The PDK used here is IHP SG13G2 with a modified .lib file: the timing, capacitance and power values were changed, while the .lef, .gds and wire RC files are unchanged. All results below are for the modified .lib, and differ from what the original PDK gives.

File: config.mk
export PLATFORM = ihp-sg13g2
export DESIGN_NAME = dmem_req_ctrl
export DESIGN_NICKNAME = d
export VERILOG_FILES = /design/src/rtl/cpu_types_pkg.sv /design/src/rtl/dmem_req_ctrl_sat_counter.sv /design/src/rtl/dmem_req_ctrl.sv
export SDC_FILE = /design/constraint.sdc
export NUM_CORES = 1
export LEC_CHECK = 0
export ABC_CLOCK_PERIOD_IN_PS = 3100
export BUFFER_PORTS_ARGS = -buffer_cell sg13g2_buf_1
export CAP_MARGIN = 20
export CORE_MARGIN = 18
export CORE_UTILIZATION = 55
export CTS_CLUSTER_DIAMETER = 80
export DETAILED_ROUTE_END_ITERATION = 6
export LIB_FILES = /design/modified/sg13g2_stdcell_typ_1p20V_25C.lib
export PLACE_DENSITY = 0.89
export SLEW_MARGIN = 20
export SYNTH_ARGS = -nofsm -noshare
export SYNTH_HDL_FRONTEND = slang
export SYNTH_SLANG_ARGS = --single-unit
File: constraint.sdc
create_clock -name CLK -period 3.1 [get_ports CLK]
set_input_delay 0.93 -clock CLK [delete_from_list [all_inputs] [get_ports CLK]]
set_output_delay 0.93 -clock CLK [all_outputs]
set_load 0.005 [all_outputs]
File: src/rtl/cpu_types_pkg.sv
// Shared CPU types: machine word, MEM-stage request FSM states and request kinds.
package cpu_types_pkg;

  localparam int WORD_W = 32;

  typedef logic [WORD_W-1:0] word_t;

  typedef enum logic [1:0] {IDLE, REQ, DONE, HALTED} dmem_state_t;
  typedef enum logic {DK_RD, DK_WR} dmem_kind_t;

  // Everything captured from the MEM latch when a request is launched.
  typedef struct packed {
    word_t      addr;
    word_t      wdat;
    dmem_kind_t kind;
    logic       atomic;
  } dmem_req_t;

endpackage

File: src/rtl/dmem_req_ctrl_sat_counter.sv
// W-bit up-counter that sticks at all-ones instead of wrapping; synchronous clear.
module sat_counter #(
  parameter int W = 32
) (
  input  logic         CLK,
  input  logic         RST,
  input  logic         en,
  output logic [W-1:0] count
);

  logic [W-1:0] count_q, count_d;

  // NOTE: default assignment first so every path drives count_d and no latch is inferred.
  always_comb begin
    count_d = count_q;
    if (en && (count_q != '1)) count_d = count_q + W'(1);
  end

  // NOTE: non-blocking assignments for flops so all registers update from pre-edge values.
  always_ff @(posedge CLK) begin
    if (RST) count_q <= '0;
    else     count_q <= count_d;
  end

  assign count = count_q;

endmodule

File: src/rtl/dmem_req_ctrl.sv
// MEM-stage dcache request controller: one request per decoded memory op, stalls
// the pipeline until dhit, latches halt, and keeps saturating perf counters.
module dmem_req_ctrl
  import cpu_types_pkg::*;
#(
  parameter int CNT_W   = 32,
  parameter int TIMEOUT = 256
) (
  input  logic             CLK,
  input  logic             RST,
  input  logic             MemRead,
  input  logic             MemWr,
  input  logic             datomic,
  input  logic             is_halt,
  input  logic             ext_stall,
  input  word_t            addr,
  input  word_t            wdat,
  input  logic             dhit,
  input  word_t            dmemload,
  output logic             dmemREN,
  output logic             dmemWEN,
  output logic             dmem_atomic,
  output word_t            dmemaddr,
  output word_t            dmemstore,
  output logic             mem_stall,
  output word_t            load_data,
  output logic             load_valid,
  output logic             halt,
  output logic             err_illegal,
  output logic             timeout_flag,
  output logic [CNT_W-1:0] req_count,
  output logic [CNT_W-1:0] stall_count
);

  // Wide enough to hold TIMEOUT itself; also valid when the watchdog is disabled.
  localparam int TW = $clog2(TIMEOUT + 2);

  dmem_state_t   state_q, state_d;
  dmem_req_t     req_q, req_d;
  word_t         ldata_q, ldata_d;
  logic [TW-1:0] wait_q, wait_d;
  logic          ren_q, ren_d, wen_q, wen_d;
  logic          ill_q, ill_d, tmo_q, tmo_d;
  logic          mem_op, req_done;

  assign mem_op   = MemRead ^ MemWr;
  assign req_done = (state_q == REQ) && dhit;

  always_ff @(posedge CLK) begin
    if (RST) state_q <= IDLE;
    else     state_q <= state_d;
  end

  always_comb begin
    state_d = state_q;
    case (state_q)
      IDLE:    if (is_halt) state_d = HALTED;
               else if (mem_op) state_d = REQ;
      REQ:     if (dhit) state_d = DONE;
      DONE:    if (!ext_stall) state_d = IDLE;
      HALTED:  state_d = HALTED;
      default: state_d = IDLE;
    endcase
  end

  always_comb begin
    mem_stall  = ((state_q == IDLE) && mem_op && !is_halt) || (state_q == REQ);
    load_valid = (state_q == DONE) && (req_q.kind == DK_RD);
    halt       = (state_q == HALTED);
  end

  // wait_q is the 1-based index of the current REQ cycle, saturating at TIMEOUT.
  always_comb begin
    req_d   = req_q;
    ldata_d = ldata_q;
    wait_d  = wait_q;
    tmo_d   = tmo_q;
    ill_d   = (state_q == IDLE) && !is_halt && MemRead && MemWr;
    if ((state_q == IDLE) && (state_d == REQ)) begin
      req_d  = '{addr: addr, wdat: wdat, kind: (MemWr ? DK_WR : DK_RD), atomic: datomic};
      wait_d = TW'(1);
    end else if ((state_q == REQ) && !dhit && (wait_q < TW'(TIMEOUT))) begin
      wait_d = wait_q + TW'(1);
    end
    if ((TIMEOUT != 0) && (state_d == REQ) && (wait_d == TW'(TIMEOUT))) tmo_d = 1'b1;
    if (req_done && (req_q.kind == DK_RD)) ldata_d = dmemload;
    ren_d = (state_d == REQ) && (req_d.kind == DK_RD);
    wen_d = (state_d == REQ) && (req_d.kind == DK_WR);
  end

  always_ff @(posedge CLK) begin
    if (RST) begin
      req_q   <= '0;
      ldata_q <= '0;
      wait_q  <= '0;
      ren_q   <= 1'b0;
      wen_q   <= 1'b0;
      ill_q   <= 1'b0;
      tmo_q   <= 1'b0;
    end else begin
      req_q   <= req_d;
      ldata_q <= ldata_d;
      wait_q  <= wait_d;
      ren_q   <= ren_d;
      wen_q   <= wen_d;
      ill_q   <= ill_d;
      tmo_q   <= tmo_d;
    end
  end

  assign dmemREN      = ren_q;
  assign dmemWEN      = wen_q;
  assign dmem_atomic  = req_q.atomic;
  assign dmemaddr     = req_q.addr;
  assign dmemstore    = req_q.wdat;
  assign load_data    = ldata_q;
  assign err_illegal  = ill_q;
  assign timeout_flag = tmo_q;

  sat_counter #(.W(CNT_W)) u_req_cnt (
    .CLK   (CLK),
    .RST   (RST),
    .en    (req_done),
    .count (req_count)
  );

  sat_counter #(.W(CNT_W)) u_stall_cnt (
    .CLK   (CLK),
    .RST   (RST),
    .en    (mem_stall),
    .count (stall_count)
  );

endmodule
File: ihp-sg13g2_excerpts/config.mk
# From ihp-sg13g2/config.mk (excerpt)
# A value set with ?= is a default, which the design's own settings replace.
export DONT_USE_CELLS += \
sg13g2_lgcp_1 \
sg13g2_sighold \
sg13g2_slgcp_1 \
sg13g2_dfrbp_2
export IO_PLACER_V ?= Metal2
export IO_PLACER_H ?= Metal3
export MIN_ROUTING_LAYER    ?= Metal2
export MAX_ROUTING_LAYER    ?= Metal5
File: ihp-sg13g2_excerpts/tech.lef
# From ihp-sg13g2/lef/sg13g2_tech.lef (excerpt)
LAYER Metal2
  TYPE ROUTING ;
  DIRECTION VERTICAL ;
  PITCH 0.48 ;
  WIDTH 0.20 ;
END Metal2
LAYER Metal3
  TYPE ROUTING ;
  DIRECTION HORIZONTAL ;
  PITCH 0.42 ;
  WIDTH 0.20 ;
END Metal3
LAYER Metal4
  TYPE ROUTING ;
  DIRECTION VERTICAL ;
  PITCH 0.48 ;
  WIDTH 0.20 ;
END Metal4
LAYER Metal5
  TYPE ROUTING ;
  DIRECTION HORIZONTAL ;
  PITCH 0.42 ;
  WIDTH 0.20 ;
END Metal5
# From ihp-sg13g2/lef/sg13g2_stdcell.lef (excerpt)
SITE CoreSite
  CLASS CORE ;
  SIZE 0.48 BY 3.78 ;
END CoreSite
File: ihp-sg13g2_excerpts/setRC.tcl
# From ihp-sg13g2/setRC.tcl (excerpt)
# kohm/um and pF/um, for estimates until the routed wires are extracted.
set_layer_rc -layer Metal2 -resistance 2.53519E-03 -capacitance 1.69121E-04
set_layer_rc -layer Metal3 -resistance 1.54329E-03 -capacitance 1.82832E-04
set_layer_rc -layer Metal4 -resistance 6.31424E-04 -capacitance 1.66454E-04
set_layer_rc -layer Metal5 -resistance 6.84051E-04 -capacitance 8.57431E-05
set_wire_rc -signal -resistance 2.07259E-03 -capacitance 1.73072E-04
set_wire_rc -clock -resistance 2.48603E-03 -capacitance 1.44812E-04
File: ihp-sg13g2_excerpts/modified/cells.lib
/* modified .lib (not the original values) */
/* Excerpt of the modified library that the flow read. It holds, for a selection of cell families,
   the type with the most instances after synthesis of run 1. It also covers part of the worst setup
   path after synthesis of run 1. Some of that path's arcs have their delay table, with only the
   index points near the path's slews and loads. Where several tables fit an arc's edges, the
   slowest sets its delay; tables that set no delay on this path are left out. The other tables are
   samples, cut to their first index points. Other cells, attributes and tables are omitted. */
/* /design/modified/sg13g2_stdcell_typ_1p20V_25C.lib (modified) */
library (sg13g2_stdcell_typ_1p20V_25C) {
  delay_model : table_lookup;
  capacitive_load_unit (1,pf);
  leakage_power_unit : "1pW";
  time_unit : "1ns";
  voltage_unit : "1V";
  input_threshold_pct_fall : 50;
  input_threshold_pct_rise : 50;
  nom_voltage : 1.2;
  output_threshold_pct_fall : 50;
  output_threshold_pct_rise : 50;
  slew_lower_threshold_pct_fall : 20;
  slew_lower_threshold_pct_rise : 20;
  slew_upper_threshold_pct_fall : 80;
  slew_upper_threshold_pct_rise : 80;
  power_lut_template (POWER_7x7ds1) {
    variable_1 : input_transition_time;
    variable_2 : total_output_net_capacitance;
  }
  lu_table_template (TIMING_DELAY_7x7ds1) {
    variable_1 : input_net_transition;
    variable_2 : total_output_net_capacitance;
  }
  power_lut_template (passive_POWER_7x1ds1) {
    variable_1 : input_transition_time;
  }
  cell (sg13g2_a21oi_1) {
    area : 9.072;
    cell_leakage_power : 85.8578;
    pin (Y) {
      direction : "output";
      function : "!((A1*A2)+B1)";
      timing () {
        related_pin : "A1";
        timing_sense : negative_unate;
        timing_type : combinational;
        cell_fall (TIMING_DELAY_7x7ds1) {
          index_1 ("0.0966, 0.174");
          index_2 ("0.001, 0.0234, 0.039");
          values ( \
            "0.0768685, 0.197441, 0.269798", \
            "0.0972903, 0.238824, 0.315206" \
          );
        }
      }
      internal_power () {
        related_pin : "B1";
        rise_power (POWER_7x7ds1) {
          index_1 ("0.0186, 0.0966");
          index_2 ("0.001, 0.0234");
          values ( \
            "0.0020284, 0.00243311", \
            "0.00197463, 0.00220801" \
          );
        }
      }
    }
    pin (A1) {
      direction : "input";
      capacitance : 0.00301392;
    }
    pin (A2) {
      direction : "input";
      capacitance : 0.00304949;
    }
    pin (B1) {
      direction : "input";
      capacitance : 0.00287829;
    }
  }
  cell (sg13g2_and3_1) {
    area : 12.7008;
    cell_leakage_power : 115.863;
    pin (X) {
      direction : "output";
      function : "(A*B*C)";
      timing () {
        related_pin : "A";
        timing_sense : positive_unate;
        timing_type : combinational;
        cell_rise (TIMING_DELAY_7x7ds1) {
          index_1 ("0.0186, 0.0966, 0.174");
          index_2 ("0.001, 0.0234, 0.039");
          values ( \
            "0.0872034, 0.160543, 0.203187", \
            "0.118049, 0.191883, 0.234807", \
            "0.140504, 0.215827, 0.258772" \
          );
        }
      }
    }
    pin (A) {
      direction : "input";
      capacitance : 0.00263715;
    }
    pin (B) {
      direction : "input";
      capacitance : 0.00261499;
    }
    pin (C) {
      direction : "input";
      capacitance : 0.00262338;
    }
  }
  cell (sg13g2_buf_1) {
    area : 7.2576;
    cell_leakage_power : 178.714;
    pin (X) {
      direction : "output";
      function : "A";
    }
    pin (A) {
      direction : "input";
      capacitance : 0.00239919;
    }
  }
  cell (sg13g2_buf_4) {
    area : 14.5152;
    pin (X) {
      direction : "output";
      function : "A";
      timing () {
        related_pin : "A";
        timing_sense : positive_unate;
        timing_type : combinational;
        cell_fall (TIMING_DELAY_7x7ds1) {
          index_1 ("0.0186, 0.0966, 0.174");
          index_2 ("0.001, 0.0936, 0.156");
          values ( \
            "0.0555757, 0.112715, 0.144233", \
            "0.0888621, 0.146899, 0.178556", \
            "0.110827, 0.170721, 0.20235" \
          );
        }
      }
    }
    pin (A) {
      direction : "input";
      capacitance : 0.00392428;
    }
  }
  cell (sg13g2_dfrbpq_1) {
    area : 48.9888;
    cell_leakage_power : 673.881;
    pin (Q) {
      direction : "output";
      function : "IQ";
      timing () {
        related_pin : "CLK";
        timing_sense : non_unate;
        timing_type : rising_edge;
        cell_rise (TIMING_DELAY_7x7ds1) {
          index_1 ("0.0186, 0.0966");
          index_2 ("0.001, 0.0234");
          values ( \
            "0.175069, 0.248143", \
            "0.217149, 0.290866" \
          );
        }
      }
    }
    pin (CLK) {
      direction : "input";
      capacitance : 0.00299125;
      internal_power () {
        rise_power (passive_POWER_7x1ds1) {
          index_1 ("0.0186, 0.0966, 0.174");
          values ( \
            "0.0101631, 0.00980766, 0.00983195" \
          );
        }
      }
    }
    pin (D) {
      direction : "input";
      capacitance : 0.00153319;
    }
    pin (RESET_B) {
      direction : "input";
      capacitance : 0.00549359;
    }
    ff (IQ,IQN) {
      clear : "RESET_B'";
      clocked_on : "CLK";
      next_state : "D";
    }
  }
  cell (sg13g2_inv_1) {
    area : 5.4432;
    cell_leakage_power : 63.6332;
    pin (Y) {
      direction : "output";
      function : "!(A)";
    }
    pin (A) {
      direction : "input";
      capacitance : 0.00324022;
    }
  }
  cell (sg13g2_inv_2) {
    area : 7.2576;
    pin (Y) {
      direction : "output";
      function : "!(A)";
      timing () {
        related_pin : "A";
        timing_sense : negative_unate;
        timing_type : combinational;
        cell_rise (TIMING_DELAY_7x7ds1) {
          index_1 ("0.0186, 0.0966");
          index_2 ("0.001, 0.0468");
          values ( \
            "0.0169877, 0.080087", \
            "0.0319803, 0.12038" \
          );
        }
      }
    }
    pin (A) {
      direction : "input";
      capacitance : 0.00641261;
    }
  }
  cell (sg13g2_mux2_1) {
    area : 18.144;
    cell_leakage_power : 408.923;
    pin (X) {
      direction : "output";
      function : "(!S*A0)+(S*A1)";
      timing () {
        related_pin : "A0";
        timing_sense : positive_unate;
        timing_type : combinational;
        cell_rise (TIMING_DELAY_7x7ds1) {
          index_1 ("0.0186, 0.0966");
          index_2 ("0.001, 0.0234, 0.039");
          values ( \
            "0.0629876, 0.119291, 0.154682", \
            "0.0913016, 0.14787, 0.183338" \
          );
        }
      }
    }
    pin (A0) {
      direction : "input";
      capacitance : 0.00280836;
    }
    pin (A1) {
      direction : "input";
      capacitance : 0.00291346;
    }
    pin (S) {
      direction : "input";
      capacitance : 0.00510081;
    }
  }
  cell (sg13g2_nand2_1) {
    area : 7.2576;
    cell_leakage_power : 73.121;
    pin (Y) {
      direction : "output";
      function : "!(A*B)";
      timing () {
        related_pin : "A";
        timing_sense : negative_unate;
        timing_type : combinational;
        cell_rise (TIMING_DELAY_7x7ds1) {
          index_1 ("0.0186, 0.0966");
          index_2 ("0.001, 0.0234");
          values ( \
            "0.0170385, 0.0651452", \
            "0.0327792, 0.0971347" \
          );
        }
      }
      internal_power () {
        related_pin : "B";
        rise_power (POWER_7x7ds1) {
          index_1 ("0.0186, 0.0966");
          index_2 ("0.001, 0.0234, 0.039");
          values ( \
            "0.00249359, 0.0026822, 0.00265065", \
            "0.00229858, 0.00250818, 0.00251482" \
          );
        }
      }
    }
    pin (A) {
      direction : "input";
      capacitance : 0.00435775;
    }
    pin (B) {
      direction : "input";
      capacitance : 0.00449696;
    }
  }
  cell (sg13g2_nor2_1) {
    area : 7.2576;
    cell_leakage_power : 98.679;
    pin (Y) {
      direction : "output";
      function : "!(A+B)";
      timing () {
        related_pin : "A";
        timing_sense : negative_unate;
        timing_type : combinational;
        cell_rise (TIMING_DELAY_7x7ds1) {
          index_1 ("0.0186, 0.0966, 0.174");
          index_2 ("0.001, 0.0234");
          values ( \
            "0.0511764, 0.210959", \
            "0.0800449, 0.248929", \
            "0.095731, 0.282059" \
          );
        }
      }
    }
    pin (A) {
      direction : "input";
      capacitance : 0.00398329;
    }
    pin (B) {
      direction : "input";
      capacitance : 0.00382397;
    }
  }
  cell (sg13g2_o21ai_1) {
    area : 9.072;
    cell_leakage_power : 116.509;
    pin (Y) {
      direction : "output";
      function : "!((A1+A2)*B1)";
      timing () {
        related_pin : "A1";
        timing_sense : negative_unate;
        timing_type : combinational;
        cell_rise (TIMING_DELAY_7x7ds1) {
          index_1 ("0.0186, 0.0966");
          index_2 ("0.001, 0.0234, 0.039");
          values ( \
            "0.0594889, 0.199028, 0.294576", \
            "0.08486, 0.227868, 0.323668" \
          );
        }
      }
    }
    pin (A1) {
      direction : "input";
      capacitance : 0.00431558;
    }
    pin (A2) {
      direction : "input";
      capacitance : 0.00427597;
    }
    pin (B1) {
      direction : "input";
      capacitance : 0.00410833;
    }
  }
  cell (sg13g2_or3_1) {
    area : 12.7008;
    cell_leakage_power : 95.0999;
    pin (X) {
      direction : "output";
      function : "(A+B+C)";
      timing () {
        related_pin : "A";
        timing_sense : positive_unate;
        timing_type : combinational;
        cell_rise (TIMING_DELAY_7x7ds1) {
          index_1 ("0.0186, 0.0966, 0.174");
          index_2 ("0.001, 0.0234");
          values ( \
            "0.0794044, 0.162602", \
            "0.129694, 0.213377", \
            "0.163884, 0.24891" \
          );
        }
      }
    }
    pin (A) {
      direction : "input";
      capacitance : 0.00342438;
    }
    pin (B) {
      direction : "input";
      capacitance : 0.00333647;
    }
    pin (C) {
      direction : "input";
      capacitance : 0.00317207;
    }
  }
  cell (sg13g2_tiehi) {
    area : 7.2576;
    cell_leakage_power : 47.0335;
    pin (L_HI) {
      direction : "output";
      function : "1";
    }
  }
  cell (sg13g2_xnor2_1) {
    area : 14.5152;
    cell_leakage_power : 251.249;
    pin (Y) {
      direction : "output";
      function : "!(A^B)";
    }
    pin (A) {
      direction : "input";
      capacitance : 0.00562179;
    }
    pin (B) {
      direction : "input";
      capacitance : 0.00508831;
    }
  }
  cell (sg13g2_xor2_1) {
    area : 14.5152;
    pin (X) {
      direction : "output";
      function : "(A^B)";
      timing () {
        related_pin : "B";
        timing_sense : positive_unate;
        timing_type : combinational;
        when : "!A";
        cell_rise (TIMING_DELAY_7x7ds1) {
          index_1 ("0.0186, 0.0966, 0.174");
          index_2 ("0.001, 0.0234");
          values ( \
            "0.0673729, 0.183012", \
            "0.0955584, 0.213152", \
            "0.114721, 0.232384" \
          );
        }
      }
    }
    pin (A) {
      direction : "input";
      capacitance : 0.00574527;
    }
    pin (B) {
      direction : "input";
      capacitance : 0.00513561;
    }
  }
}
The following results are with the modified .lib, not the original.
### Cells and area after synthesis of run 1, for the excerpt's cell types

Cells by type:

| cell type | count | area of all instances (sq um) |
|---|---|---|
| nand2_1 | 223 | 1618.4 |
| dfrbpq_1 | 177 | 8671.0 |
| a21oi_1 | 128 | 1161.2 |
| buf_1 | 120 | 870.9 |
| nor2_1 | 56 | 406.4 |
| mux2_1 | 25 | 453.6 |
| o21ai_1 | 25 | 226.8 |
| inv_1 | 22 | 119.8 |
| or3_1 | 17 | 215.9 |
| and3_1 | 13 | 165.1 |
| xnor2_1 | 11 | 159.7 |
| xor2_1 | 5 | 72.6 |
| buf_4 | 2 | 29.0 |
| inv_2 | 1 | 7.3 |
| tiehi | 1 | 7.3 |
| types not in the excerpt (20) | 178 | 1917.8 |
| all cells | 1004 | 16102.8 |

### Worst setup path after synthesis of run 1, arc by arc

OpenSTA, ideal clock, no wires.

| launch | value |
|---|---|
| kind | input to output |
| arrival at the input port | 0.9300 ns |

Arcs:

| cell type | timing arc | edge in and out | slew at the input (ns) | load (pF) | arc delay (ns) |
|---|---|---|---|---|---|
| xor2_1 | B -> X | rise -> rise | 0.0000 | 0.0166 | 0.1407 |
| a21oi_1 | A1 -> Y | rise -> fall | 0.1470 | 0.0038 | 0.1067 |
| buf_4 | A -> X | fall -> fall | 0.0722 | 0.0476 | 0.1075 |
| inv_2 | A -> Y | fall -> rise | 0.0458 | 0.0261 | 0.0616 |

| at the end point | value |
|---|---|
| data arrival time | 1.3465 ns |
| required time | 2.1700 ns |
| setup slack | 0.8235 ns |

The following results are with the modified .lib, not the original.
==> results.py, run 1 <==
metrics = {
    "yosys": {
        "synth-main-ff-cell": "sg13g2_dfrbpq_1",
        "ys_seq_elements": 177,
        "postSynthAreaPerCell_um2": 16.0,
        "synthCells": 1004,
        "syn_area_um2": 16100,
        "synth_top_area_share_pct": 53.8,
        "synth.yosys.warnings": 1,
        "synthTopCellsByArea": "sg13g2_dfrbpq_1 54%, sg13g2_nand2_1 10%, sg13g2_a21oi_1 7.2%",
        "synth_area_leader_cell": "sg13g2_dfrbpq_1",
        "synth.distinct_cells": 35,
        "seq_area_frac_synth_pct": 53.8,
    },
    "timing": {
        "rsz0062_at_grt": "no",
        "setup_tns_ns": 0,
        "hold_ws_ns": 0.323,
        "fin_crit_sh_pct": 83.8,
        "tightest_slew_ns": 0.615,
        "finalSetupViolCount": 0,
        "number_of_hold_slack_violations_in_the_final_timing_report": 0,
        "fanout_violations": 1,
        "fin_skew_ns": 0.00744,
        "timing.final.crit_period_ns": 2.60,
        "worst_slew_slack_as_a_fraction_of_its_limit_pct": 75.5,
        "final_max_slew_viols": 0,
        "max_freq_ghz": 0.385,
    },
    "clock_tree": {
        "post_cts.repair.setup_buffers": 0,
        "ctsHoldBuffers": 0,
        "clock_tree.root_cell": "sg13g2_buf_8",
        "clk_transition_reported_paths_ns": 0.02,
        "tritoncts_buffers": 49,
        "cts.path.max_buffers": 3,
        "insertion_delay_of_the_later_clocked_pin_in_the_worst_skew_pair_ns": 0.33,
        "htree_num_levels": 5,
        "cts-resized-gates": 0,
        "clock_sink_count": 177,
        "cts_tree": "built",
    },
    "setup_path": {
        "critical_path_class": "input port to output pin",
        "max_stage_delay_ns": 0.22,
        "crit_fanout": 6,
        "worst_r2r_endpoint": "u_req_cnt.count[14]",
        "timing.reg2reg.worst_path_depth": 6,
        "crit_chain": "buf_1 -> xor2_1 -> a21oi_1 -> inv_2 -> buf_1",
        "regToRegSetupSlack_ns": 1.30,
        "worst_ep_required_time_ns": 2.17,
        "end_kind": "output pin",
        "setup.worst_path.end": "mem_stall",
        "critical_path_s_most_frequent_cell": "sg13g2_buf_1",
        "worst_ep_arrival_time_ns": 1.67,
        "worst_path_max_delay_cell": "sg13g2_xor2_1",
        "crit_start": "MemWr",
        "worstSetupStartpointType": "input port",
        "r2r_start": "state_q[1]",
    },
    "floorplanning": {
        "num_tap_cells": 0,
        "io_pins": 272,
        "chipWidth_um": 207,
        "num_rows": 45,
        "starting_density_pct": 55.6,
        "die_h_um": 207,
        "fp.coreArea_um2": 29000,
        "die-area_um2": 42900,
    },
    "finish": {
        "antenna_cells_inserted": 0,
        "area.growth.synth_to_final_pct": 26.9,
        "multiInputGateArea_um2": 6270,
        "n_fill_cell": 1358,
        "layout-drive-gt1-share_pct": 4.26,
        "fin_nets": 1545,
        "ff_latch_area_um2": 8670,
    },
    "routing": {
        "metal3RoutedLength_um": 14500,
        "routedLengthmetal2_um": 18700,
        "detailed_route_wire_length_um": 34200,
        "vias_per_cell": 5.38,
        "routed_metal4_length_um": 1030,
        "postRouteAntennaNets": 0,
        "drcViolationCount": 0,
        "drt-initial-drc-count": 408,
        "detailedRoute.firstPassIterationCount": 4,
        "dr_total_vias": 7825,
        "avgRoutedWirePerCell_um": 23.5,
    },
    "power": {
        "vdd_drop_max_uv": 5950,
        "cellLeakagePower_nw": 644,
        "power.density_nw_per_um2": 301,
    },
    "place": {
        "placer_congestion": 0.519,
        "place.port_buffers": 271,
        "detailed_place_hpwl_um": 27200,
    },
    "worst_hold_path": {
        "worstHoldStart": "dmemstore[30]",
        "hold_path_class": "register to register",
    },
    "global_route": {
        "grt_first_pass_wirelength_um": 51900,
        "antenna_found_initial": 0,
        "grt_pass1_vias": 7648,
        "grtUsageTotal_pct": 10.4,
        "grt_overflow": 0,
        "grt_max_degree": 17,
    },
    "outcome": {
        "violations": "fanout limit",
        "run_status": "finished with violations",
    },
    "flow_run": {
        "drv.max_cap_violation_count": 0,
    },
}
==> synth_stat cells, types with 7 or more instances <==
| cell type | number |
|---|---|
| sg13g2_a21oi_1 | 128 |
| sg13g2_dfrbpq_1 | 177 |
| sg13g2_nor4_1 | 7 |
| sg13g2_xnor2_1 | 11 |
| sg13g2_and4_1 | 12 |
| sg13g2_and3_1 | 13 |
| sg13g2_nor3_1 | 33 |
| sg13g2_and2_1 | 10 |
| sg13g2_nor2_1 | 56 |
| sg13g2_nor2b_1 | 30 |
| sg13g2_nand2_1 | 223 |
| sg13g2_mux2_1 | 25 |
| sg13g2_o21ai_1 | 25 |
| sg13g2_inv_1 | 22 |
| sg13g2_nand3_1 | 19 |
| sg13g2_nand4_1 | 23 |
| sg13g2_buf_2 | 9 |
| sg13g2_or3_1 | 17 |
| sg13g2_buf_1 | 120 |
==> critical path: cells and delay by family <==
kind	cells	cell delay [ns]
buf+inv	3	0.30
xor+xnor	1	0.22
compound gates	1	0.22
==> through the flow <==
stage	util, %	area, µm²	setup slack (ns)	cells	total power (W)
2_1_floorplan	-	17400	0.823	1180	0.00320
3_3_place_gp	65.0	18800	0.521	1390	0.00331
3_5_place_dp	65.0	18800	0.497	1390	0.00332
4_1_cts	70.5	20400	0.491	1454	0.00618
5_1_grt	70.5	20400	0.402	1454	0.00633
6_report	70.5	20400	0.501	1454	0.00616
==> report_power, final <==
group / internal, W / total, W / switching, W
registers: 0.00294 / 0.00297 / 0.0000333
clock network: 0.00208 / 0.00285 / 0.000770
logic: 0.000130 / 0.000334 / 0.000204
==> cell usage in the layout, fill, tap and decap left out, types with 2 or more instances in the layout <==
master             n
sg13g2_buf_16     16
sg13g2_buf_1     341
sg13g2_dfrbpq_1  177
sg13g2_a21oi_1   128
sg13g2_buf_8      33
sg13g2_or3_1      17
sg13g2_nor3_2      2
sg13g2_and4_1     12
sg13g2_tiehi     177
sg13g2_nand4_1    23
sg13g2_and3_1     13
sg13g2_buf_2       2
sg13g2_nor2_1     56
sg13g2_nor2b_1    30
sg13g2_nor3_1     33
sg13g2_xor2_1      5
sg13g2_nor4_2      4
sg13g2_and2_1     10
sg13g2_xnor2_1    11
sg13g2_a221oi_1    5
sg13g2_o21ai_1    25
sg13g2_nand2_1   223
sg13g2_nand3_1    19
sg13g2_nand2b_1    4
sg13g2_a21oi_2     2
sg13g2_mux2_1     25
sg13g2_inv_1      37
sg13g2_nor4_1      7
sg13g2_or4_1       4
sg13g2_or2_1       4
sg13g2_nand3b_1    5
==> worst min-delay path by stage <==
stage,to,slack (ns),cells after the start
2_1_floorplan,dmemaddr[0],0.30,2
3_3_place_gp,dmemaddr[4],0.31,2
3_5_place_dp,load_data[17],0.31,2
4_1_cts,load_data[17],0.32,2
5_1_grt,dmemstore[30],0.33,2
6_report,dmemstore[30],0.32,2
==> sequential cells by signal, indices dropped and copies added (netlist names), 2 cells and up <==
register	flops
dmemaddr	32
dmemstore	32
load_data	32
u_req_cnt.count	32
u_stall_cnt.count	32
wait_q	9
state_q	2
==> layer usage <==
layer	global-route usage [%]	part of all wire, %	vias up
Metal4	0.146	3.0	2
Metal5	0	0.012	-
Metal2	27.1	55	3482
Metal1	-	-	4161
Metal3	15.4	42	180
==> area by class of cell <==
class / instances / area share [%]
tie: 177 / 6.29
timing repair buffer: 343 / 12.2
clock buffer: 49 / 7.36
clock inverter: 15 / 0.400
inverter: 23 / 0.622
sequential: 177 / 42.4
multi-input combinational: 670 / 30.7
==> logic make-up after synthesis <==
family	synth area share, %
xor gates and xnor gates	1.44
and+or+nand+nor	25.3
DFF	53.8
other	0.0451
buffers and inverters	7.18
muxes	2.82
AOI/OAI and AO/OA	9.33
No activity file was read; power rests on OpenSTA's default activity.
==> run 2, diff against run 1 <==
ABC_AREA = 1   (was default)
ABC_CLOCK_PERIOD_IN_PS = 2400   (was 3100)
CORE_UTILIZATION = 54   (was 55)
PLACE_DENSITY = 0.86   (was 0.89)
clock period = 2.4 ns   (was 3.1 ns; I/O delays follow)
The following results are with the modified .lib, not the original.
==> run 2 against run 1 <==
Effect of this change: the run still ends with fanout limit unresolved; cell count increased by 23%; count of clock-buffer cells in the layout unchanged; synthesized area increased by 6.7%; synthesized cell count increased by 24%; via count increased by 12%; clock skew about the same; design area increased by 9.2%; critical path type is now register to output pin; largest cell class unchanged.
==> results.py, run 2 <==
metrics = {
    "clock_tree": {
        "cts.path.max_buffers": 3,
        "cts_tree": "built",
        "clock_sink_count": 177,
        "tritoncts_buffers": 49,
        "ctsHoldBuffers": 0,
        "clock_tree.root_cell": "sg13g2_buf_8",
        "insertion_delay_of_the_later_clocked_pin_in_the_worst_skew_pair_ns": 0.33,
        "clk_transition_reported_paths_ns": 0.02,
        "htree_num_levels": 5,
    },
    "setup_path": {
        "worst_ep_arrival_time_ns": 1.65,
        "end_kind": "output pin",
        "crit_fanout": 3,
        "critical_path_class": "register to output pin",
        "worst_ep_required_time_ns": 1.68,
        "worstSetupStartpointType": "register",
    },
    "timing": {
        "rsz0062_at_grt": "yes",
        "tightest_slew_ns": 0.227,
        "worst_slew_slack_as_a_fraction_of_its_limit_pct": 90.9,
        "number_of_hold_slack_violations_in_the_final_timing_report": 0,
        "final_max_slew_viols": 0,
        "fanout_violations": 1,
        "timing.final.crit_period_ns": 2.37,
        "max_freq_ghz": 0.422,
        "finalSetupViolCount": 0,
        "fin_crit_sh_pct": 98.8,
        "fin_skew_ns": 0.00738,
        "hold_ws_ns": 0.344,
    },
    "outcome": {
        "run_status": "finished with violations",
        "violations": "fanout limit",
    },
    "routing": {
        "max_layer_used": "Metal5",
        "drt-initial-drc-count": 384,
        "detailed_route_wire_length_um": 36700,
        "detailedRoute.firstPassIterationCount": 4,
        "postRouteAntennaNets": 0,
        "vias_per_cell": 4.89,
        "dr_total_vias": 8742,
        "routed_metal4_length_um": 1770,
        "avgRoutedWirePerCell_um": 20.6,
        "metal3RoutedLength_um": 15500,
        "routedLengthmetal2_um": 19500,
        "drcViolationCount": 0,
    },
    "yosys": {
        "synth-main-ff-cell": "sg13g2_dfrbpq_1",
        "synth_area_leader_cell": "sg13g2_dfrbpq_1",
        "synth.distinct_cells": 22,
        "seq_area_frac_synth_pct": 50.5,
        "syn_area_um2": 17200,
        "postSynthAreaPerCell_um2": 13.8,
        "synthCells": 1245,
        "synthTopCellsByArea": "sg13g2_dfrbpq_1 50%, sg13g2_nand2b_1 14%, sg13g2_nand3_1 10%",
        "yosys.cell_count.top_type": "sg13g2_nand2b_1",
        "ys_seq_elements": 177,
        "synth_top_area_share_pct": 50.5,
        "synth.yosys.warnings": 1,
        "post_synth_most_frequent_cells": "267 x sg13g2_nand2b_1, 263 x sg13g2_inv_1, 190 x sg13g2_nand3_1",
    },
    "floorplanning": {
        "die_h_um": 214,
        "chipWidth_um": 214,
        "num_rows": 46,
        "io_pins": 272,
        "num_tap_cells": 0,
        "die-area_um2": 46000,
        "starting_density_pct": 55.5,
        "fp.coreArea_um2": 31000,
    },
    "finish": {
        "fin_nets": 1878,
        "ff_latch_area_um2": 8680,
        "commonest_cells_after_routing_fill_and_taps_aside": "396 x sg13g2_buf_1, 275 x sg13g2_inv_1, 267 x sg13g2_nand2b_1, 190 x sg13g2_nand3_1, 177 x sg13g2_tiehi",
        "post-route-cell-area_um2": 22300,
        "area.growth.synth_to_final_pct": 29.8,
        "multiInputGateArea_um2": 5990,
        "most_common_library_cell_in_the_layout_ignoring_fill_and_taps": "sg13g2_buf_1",
        "antenna_cells_inserted": 0,
        "n_fill_cell": 1456,
        "layout-drive-gt1-share_pct": 5.93,
    },
    "power": {
        "power.density_nw_per_um2": 425,
        "cellLeakagePower_nw": 682,
        "vdd_drop_max_uv": 5940,
    },
    "flow_run": {
        "drv.max_cap_violation_count": 0,
    },
    "place": {
        "placer_congestion": 0.521,
        "detailed_place_hpwl_um": 28300,
        "post_dp_cell_area_um2": 20300,
        "place.port_buffers": 271,
    },
    "global_route": {
        "grt_pass1_vias": 8443,
        "grt_max_degree": 17,
        "antenna_found_initial": 0,
        "grtUsageTotal_pct": 9.97,
        "grt_overflow": 0,
        "grt_first_pass_wirelength_um": 54100,
    },
    "worst_hold_path": {
        "hold_path_class": "register to register",
    },
}
[run 2: cell types whose count changed after synthesis, sizes merged, moves of 32 or more]
cell and change:
inv +253, nand2 -88, nor2 -53, nor3 -32, nand3 +171, nand2b +263
a21oi -129
[run 2: logic make-up after synthesis]
kind of cell	count (synthesis)	share of synthesized area, %
AO/OA/AOI/OAI	27	1.45
XOR/XNOR	15	1.27
AND/OR/NAND/NOR	626	32.1
other	1	0.0422
buffers and inverters	399	14.7
flip-flops	177	50.5
[run 2: metal layers]
metal   up-vias  global-route usage (%)
Metal5        -                       0
Metal4        2                       0
Metal3      280                    15.3
Metal2     3747                    25.6
Metal1     4713                       -
[run 2: power by group]
group / switching, W / internal [W]
sequential: 0.000123 / 0.00410
combinational: 0.000831 / 0.000726
clock: 0.00100 / 0.00269
total: 0.00195 / 0.00752
[run 2: critical path: stages (launching register included)]
cell and delay (ns):
sg13g2_dfrbpq_2 0.21, sg13g2_buf_1 0.06, sg13g2_buf_1 0.06, sg13g2_buf_1 0.05, sg13g2_buf_1 0.05, sg13g2_buf_1 0.06, sg13g2_buf_1 0.06, sg13g2_buf_1 0.07
sg13g2_buf_1 0.06, sg13g2_buf_1 0.05, sg13g2_buf_1 0.05, sg13g2_buf_1 0.06, sg13g2_buf_1 0.06, sg13g2_buf_1 0.06, sg13g2_buf_1 0.05, sg13g2_buf_1 0.05
sg13g2_buf_1 0.06, sg13g2_buf_1 0.06, sg13g2_buf_1 0.06, sg13g2_buf_2 0.07
[run 2: worst paths after layout]
kind                 startpoint                   to  slack [ns]  depth (start not counted)
max          u_req_cnt.count[3]         req_count[3]        0.03                         19
min                load_data[9]         load_data[9]        0.34                          3
max reg2reg  u_req_cnt.count[2]  u_req_cnt.count[12]        0.04                         31
min reg2reg        load_data[9]         load_data[9]        0.34                          3
[run 2: cell type report]
type	instances	share of cell area [%]
Multi-Input combinational cell	668	26.8
Timing Repair Buffer	425	14.5
Clock buffer	49	6.74
Tie cell	177	5.76
Clock inverter	15	0.366
Sequential cell	177	38.9
Inverter	276	6.87
[run 2: per-stage QoR]
step	cells	total power [W]	util, %	TNS [ns]	setup WS, ns
after CTS	1735	0.00950	70.6	0	0.00757
after global routing	1787	0.00983	72.0	-1.66	-0.0957
after global placement	1669	0.00573	65.5	0	0.0558
final	1787	0.00948	72.0	0	0.0291
after detailed placement	1669	0.00578	65.5	-0.0261	-0.0195
after floorplan	1421	0.00535	-	0	0.0403
[run 2: what timing repair did]
action                     4_1_cts  5_1_grt
setup buffers                    2       53
resized for setup                2       15
pin swaps                        0        3
setup endpoints to repair       11       64
==> run 3, diff against run 2 <==
RECOVER_POWER = 25   (was default)
The following results are with the modified .lib, not the original.
==> run 3 against run 2 <==
Effect of this change: worst setup slack about the same; highest routed layer is now Metal4; maximum frequency about the same; global-route usage unchanged; the run still ends with fanout limit unresolved; cell count unchanged; combinational power about the same; utilization about the same; design area about the same; sequential share of layout area about the same; count of clock-buffer cells in the layout unchanged; non-clock buffer count unchanged; wire length down 0.14%; critical path depth up 12.
==> results.py, run 3 (same netlist as run 2, synthesis figures left out) <==
metrics = {
    "place": {
        "place.port_buffers": 271,
        "detailed_place_hpwl_um": 28300,
        "placer_congestion": 0.521,
    },
    "floorplanning": {
        "die_h_um": 214,
        "die-area_um2": 46000,
        "num_tap_cells": 0,
        "io_pins": 272,
        "chipWidth_um": 214,
        "fp.coreArea_um2": 31000,
        "starting_density_pct": 55.5,
        "num_rows": 46,
    },
    "global_route": {
        "grt_max_degree": 17,
        "grt_first_pass_wirelength_um": 54100,
        "grt_overflow": 0,
        "antenna_found_initial": 0,
        "grt_pass1_vias": 8443,
        "grtUsageTotal_pct": 9.97,
    },
    "power": {
        "vdd_drop_max_uv": 5960,
        "cellLeakagePower_nw": 682,
        "power.density_nw_per_um2": 425,
    },
    "clock_tree": {
        "cts_tree": "built",
        "clk_transition_reported_paths_ns": 0.03,
        "tritoncts_buffers": 49,
        "insertion_delay_of_the_later_clocked_pin_in_the_worst_skew_pair_ns": 0.33,
        "clock_sink_count": 177,
        "htree_num_levels": 5,
        "clock_tree.root_cell": "sg13g2_buf_8",
        "cts.path.max_buffers": 3,
    },
    "routing": {
        "routed_metal4_length_um": 1710,
        "dr_total_vias": 8709,
        "detailed_route_wire_length_um": 36700,
        "drt-initial-drc-count": 385,
        "avgRoutedWirePerCell_um": 20.5,
        "metal3RoutedLength_um": 15400,
        "drcViolationCount": 0,
        "detailedRoute.firstPassIterationCount": 4,
        "routedLengthmetal2_um": 19500,
        "vias_per_cell": 4.87,
        "postRouteAntennaNets": 0,
    },
    "timing": {
        "max_freq_ghz": 0.422,
        "fin_skew_ns": 0.00721,
        "tightest_slew_ns": 0.236,
        "number_of_hold_slack_violations_in_the_final_timing_report": 0,
        "timing.final.crit_period_ns": 2.37,
        "fanout_violations": 1,
        "fin_crit_sh_pct": 98.8,
        "rsz0062_at_grt": "yes",
        "worst_slew_slack_as_a_fraction_of_its_limit_pct": 90.6,
        "hold_ws_ns": 0.344,
        "finalSetupViolCount": 0,
        "final_max_slew_viols": 0,
        "setup_tns_ns": 0,
    },
    "finish": {
        "n_fill_cell": 1457,
        "area.growth.synth_to_final_pct": 29.8,
        "layout-drive-gt1-share_pct": 5.88,
        "antenna_cells_inserted": 0,
        "most_common_library_cell_in_the_layout_ignoring_fill_and_taps": "sg13g2_buf_1",
        "fin_nets": 1878,
        "commonest_cells_after_routing_fill_and_taps_aside": "397 x sg13g2_buf_1, 275 x sg13g2_inv_1, 267 x sg13g2_nand2b_1, 190 x sg13g2_nand3_1, 177 x sg13g2_tiehi",
    },
    "setup_path": {
        "worst_path_max_delay_cell": "sg13g2_dfrbpq_2",
        "end_kind": "register",
        "crit_start": "u_req_cnt.count[2]",
        "max_stage_delay_ns": 0.23,
        "worst_ep_required_time_ns": 2.60,
        "critical_path_s_most_frequent_cell": "sg13g2_buf_1",
        "worst_ep_arrival_time_ns": 2.57,
        "crit_fanout": 4,
        "worstSetupStartpointType": "register",
        "critical_path_class": "register to register",
        "r2r_start": "u_req_cnt.count[2]",
    },
    "flow_run": {
        "drv.max_cap_violation_count": 0,
    },
    "outcome": {
        "violations": "fanout limit",
        "run_status": "finished with violations",
    },
    "worst_hold_path": {
        "hold_path_class": "register to register",
        "worstHoldStart": "load_data[9]",
    },
}
[run 3: cell count changes in the layout (fill, tap and decap cells not counted)]
cell,previous run,this run
sg13g2_buf_4,8,7
sg13g2_buf_1,396,397
[run 3: critical path, delay by kind of cell (launching register included)]
family / cells / cell delay [ns]
DFF: 1 / 0.23
AOI/OAI and AO/OA: 1 / 0.09
buffers and inverters: 23 / 1.39
and+or+nand+nor: 7 / 0.53
[run 3: path summary, 6_finish.rpt]
kind	endpoint	slack, ns	cells after the start
worst max-delay path	u_req_cnt.count[12]	0.03	31
worst min-delay path	load_data[9]	0.34	3
worst max register to register	u_req_cnt.count[12]	0.03	31
worst min register to register	load_data[9]	0.34	3
[run 3: per-layer routing]
metal / share of wire, % / up-vias / global-route usage (%)
Metal5: 0 / - / 0
Metal4: 4.7 / 0 / 0
Metal3: 42 / 270 / 15.3
Metal2: 53 / 3729 / 25.6
Metal1: - / 4710 / -
[run 3: layout make-up]
class | instances | area, µm² | area share [%]
tie | 177 | 1280 | 5.76
timing repair buffer | 425 | 3230 | 14.5
multi-input combinational | 668 | 5990 | 26.8
sequential | 177 | 8680 | 38.9
inverter | 276 | 1530 | 6.87
clock inverter | 15 | 81.6 | 0.366
clock buffer | 49 | 1500 | 6.75
[run 3: metrics by stage]
| stage | area [µm²] | utilization [%] | std cells | total power [W] | worst slack, ns |
|---|---|---|---|---|---|
| after CTS | 21900 | 70.6 | 1735 | 0.00950 | 0.00757 |
| after global routing | 22300 | 72.0 | 1787 | 0.00983 | -0.0957 |
| after detailed placement | 20300 | 65.5 | 1669 | 0.00578 | -0.0195 |
| after floorplan | 18500 | - | 1421 | 0.00535 | 0.0403 |
| after global placement | 20300 | 65.5 | 1669 | 0.00573 | 0.0558 |
| final | 22300 | 72.0 | 1787 | 0.00947 | 0.0293 |
[run 3: power breakdown]
group          switching (W)  internal (W)
Sequential          0.000123       0.00410
Combinational       0.000831      0.000725
Clock                0.00100       0.00269
Total                0.00195       0.00752
[run 3: repair_timing]
action / in CTS / in global routing
resized for setup: 2 / 15
setup buffers: 2 / 53
setup endpoints to repair: 11 / 64
hold buffers: 0 / 0
pin swaps: 0 / 3
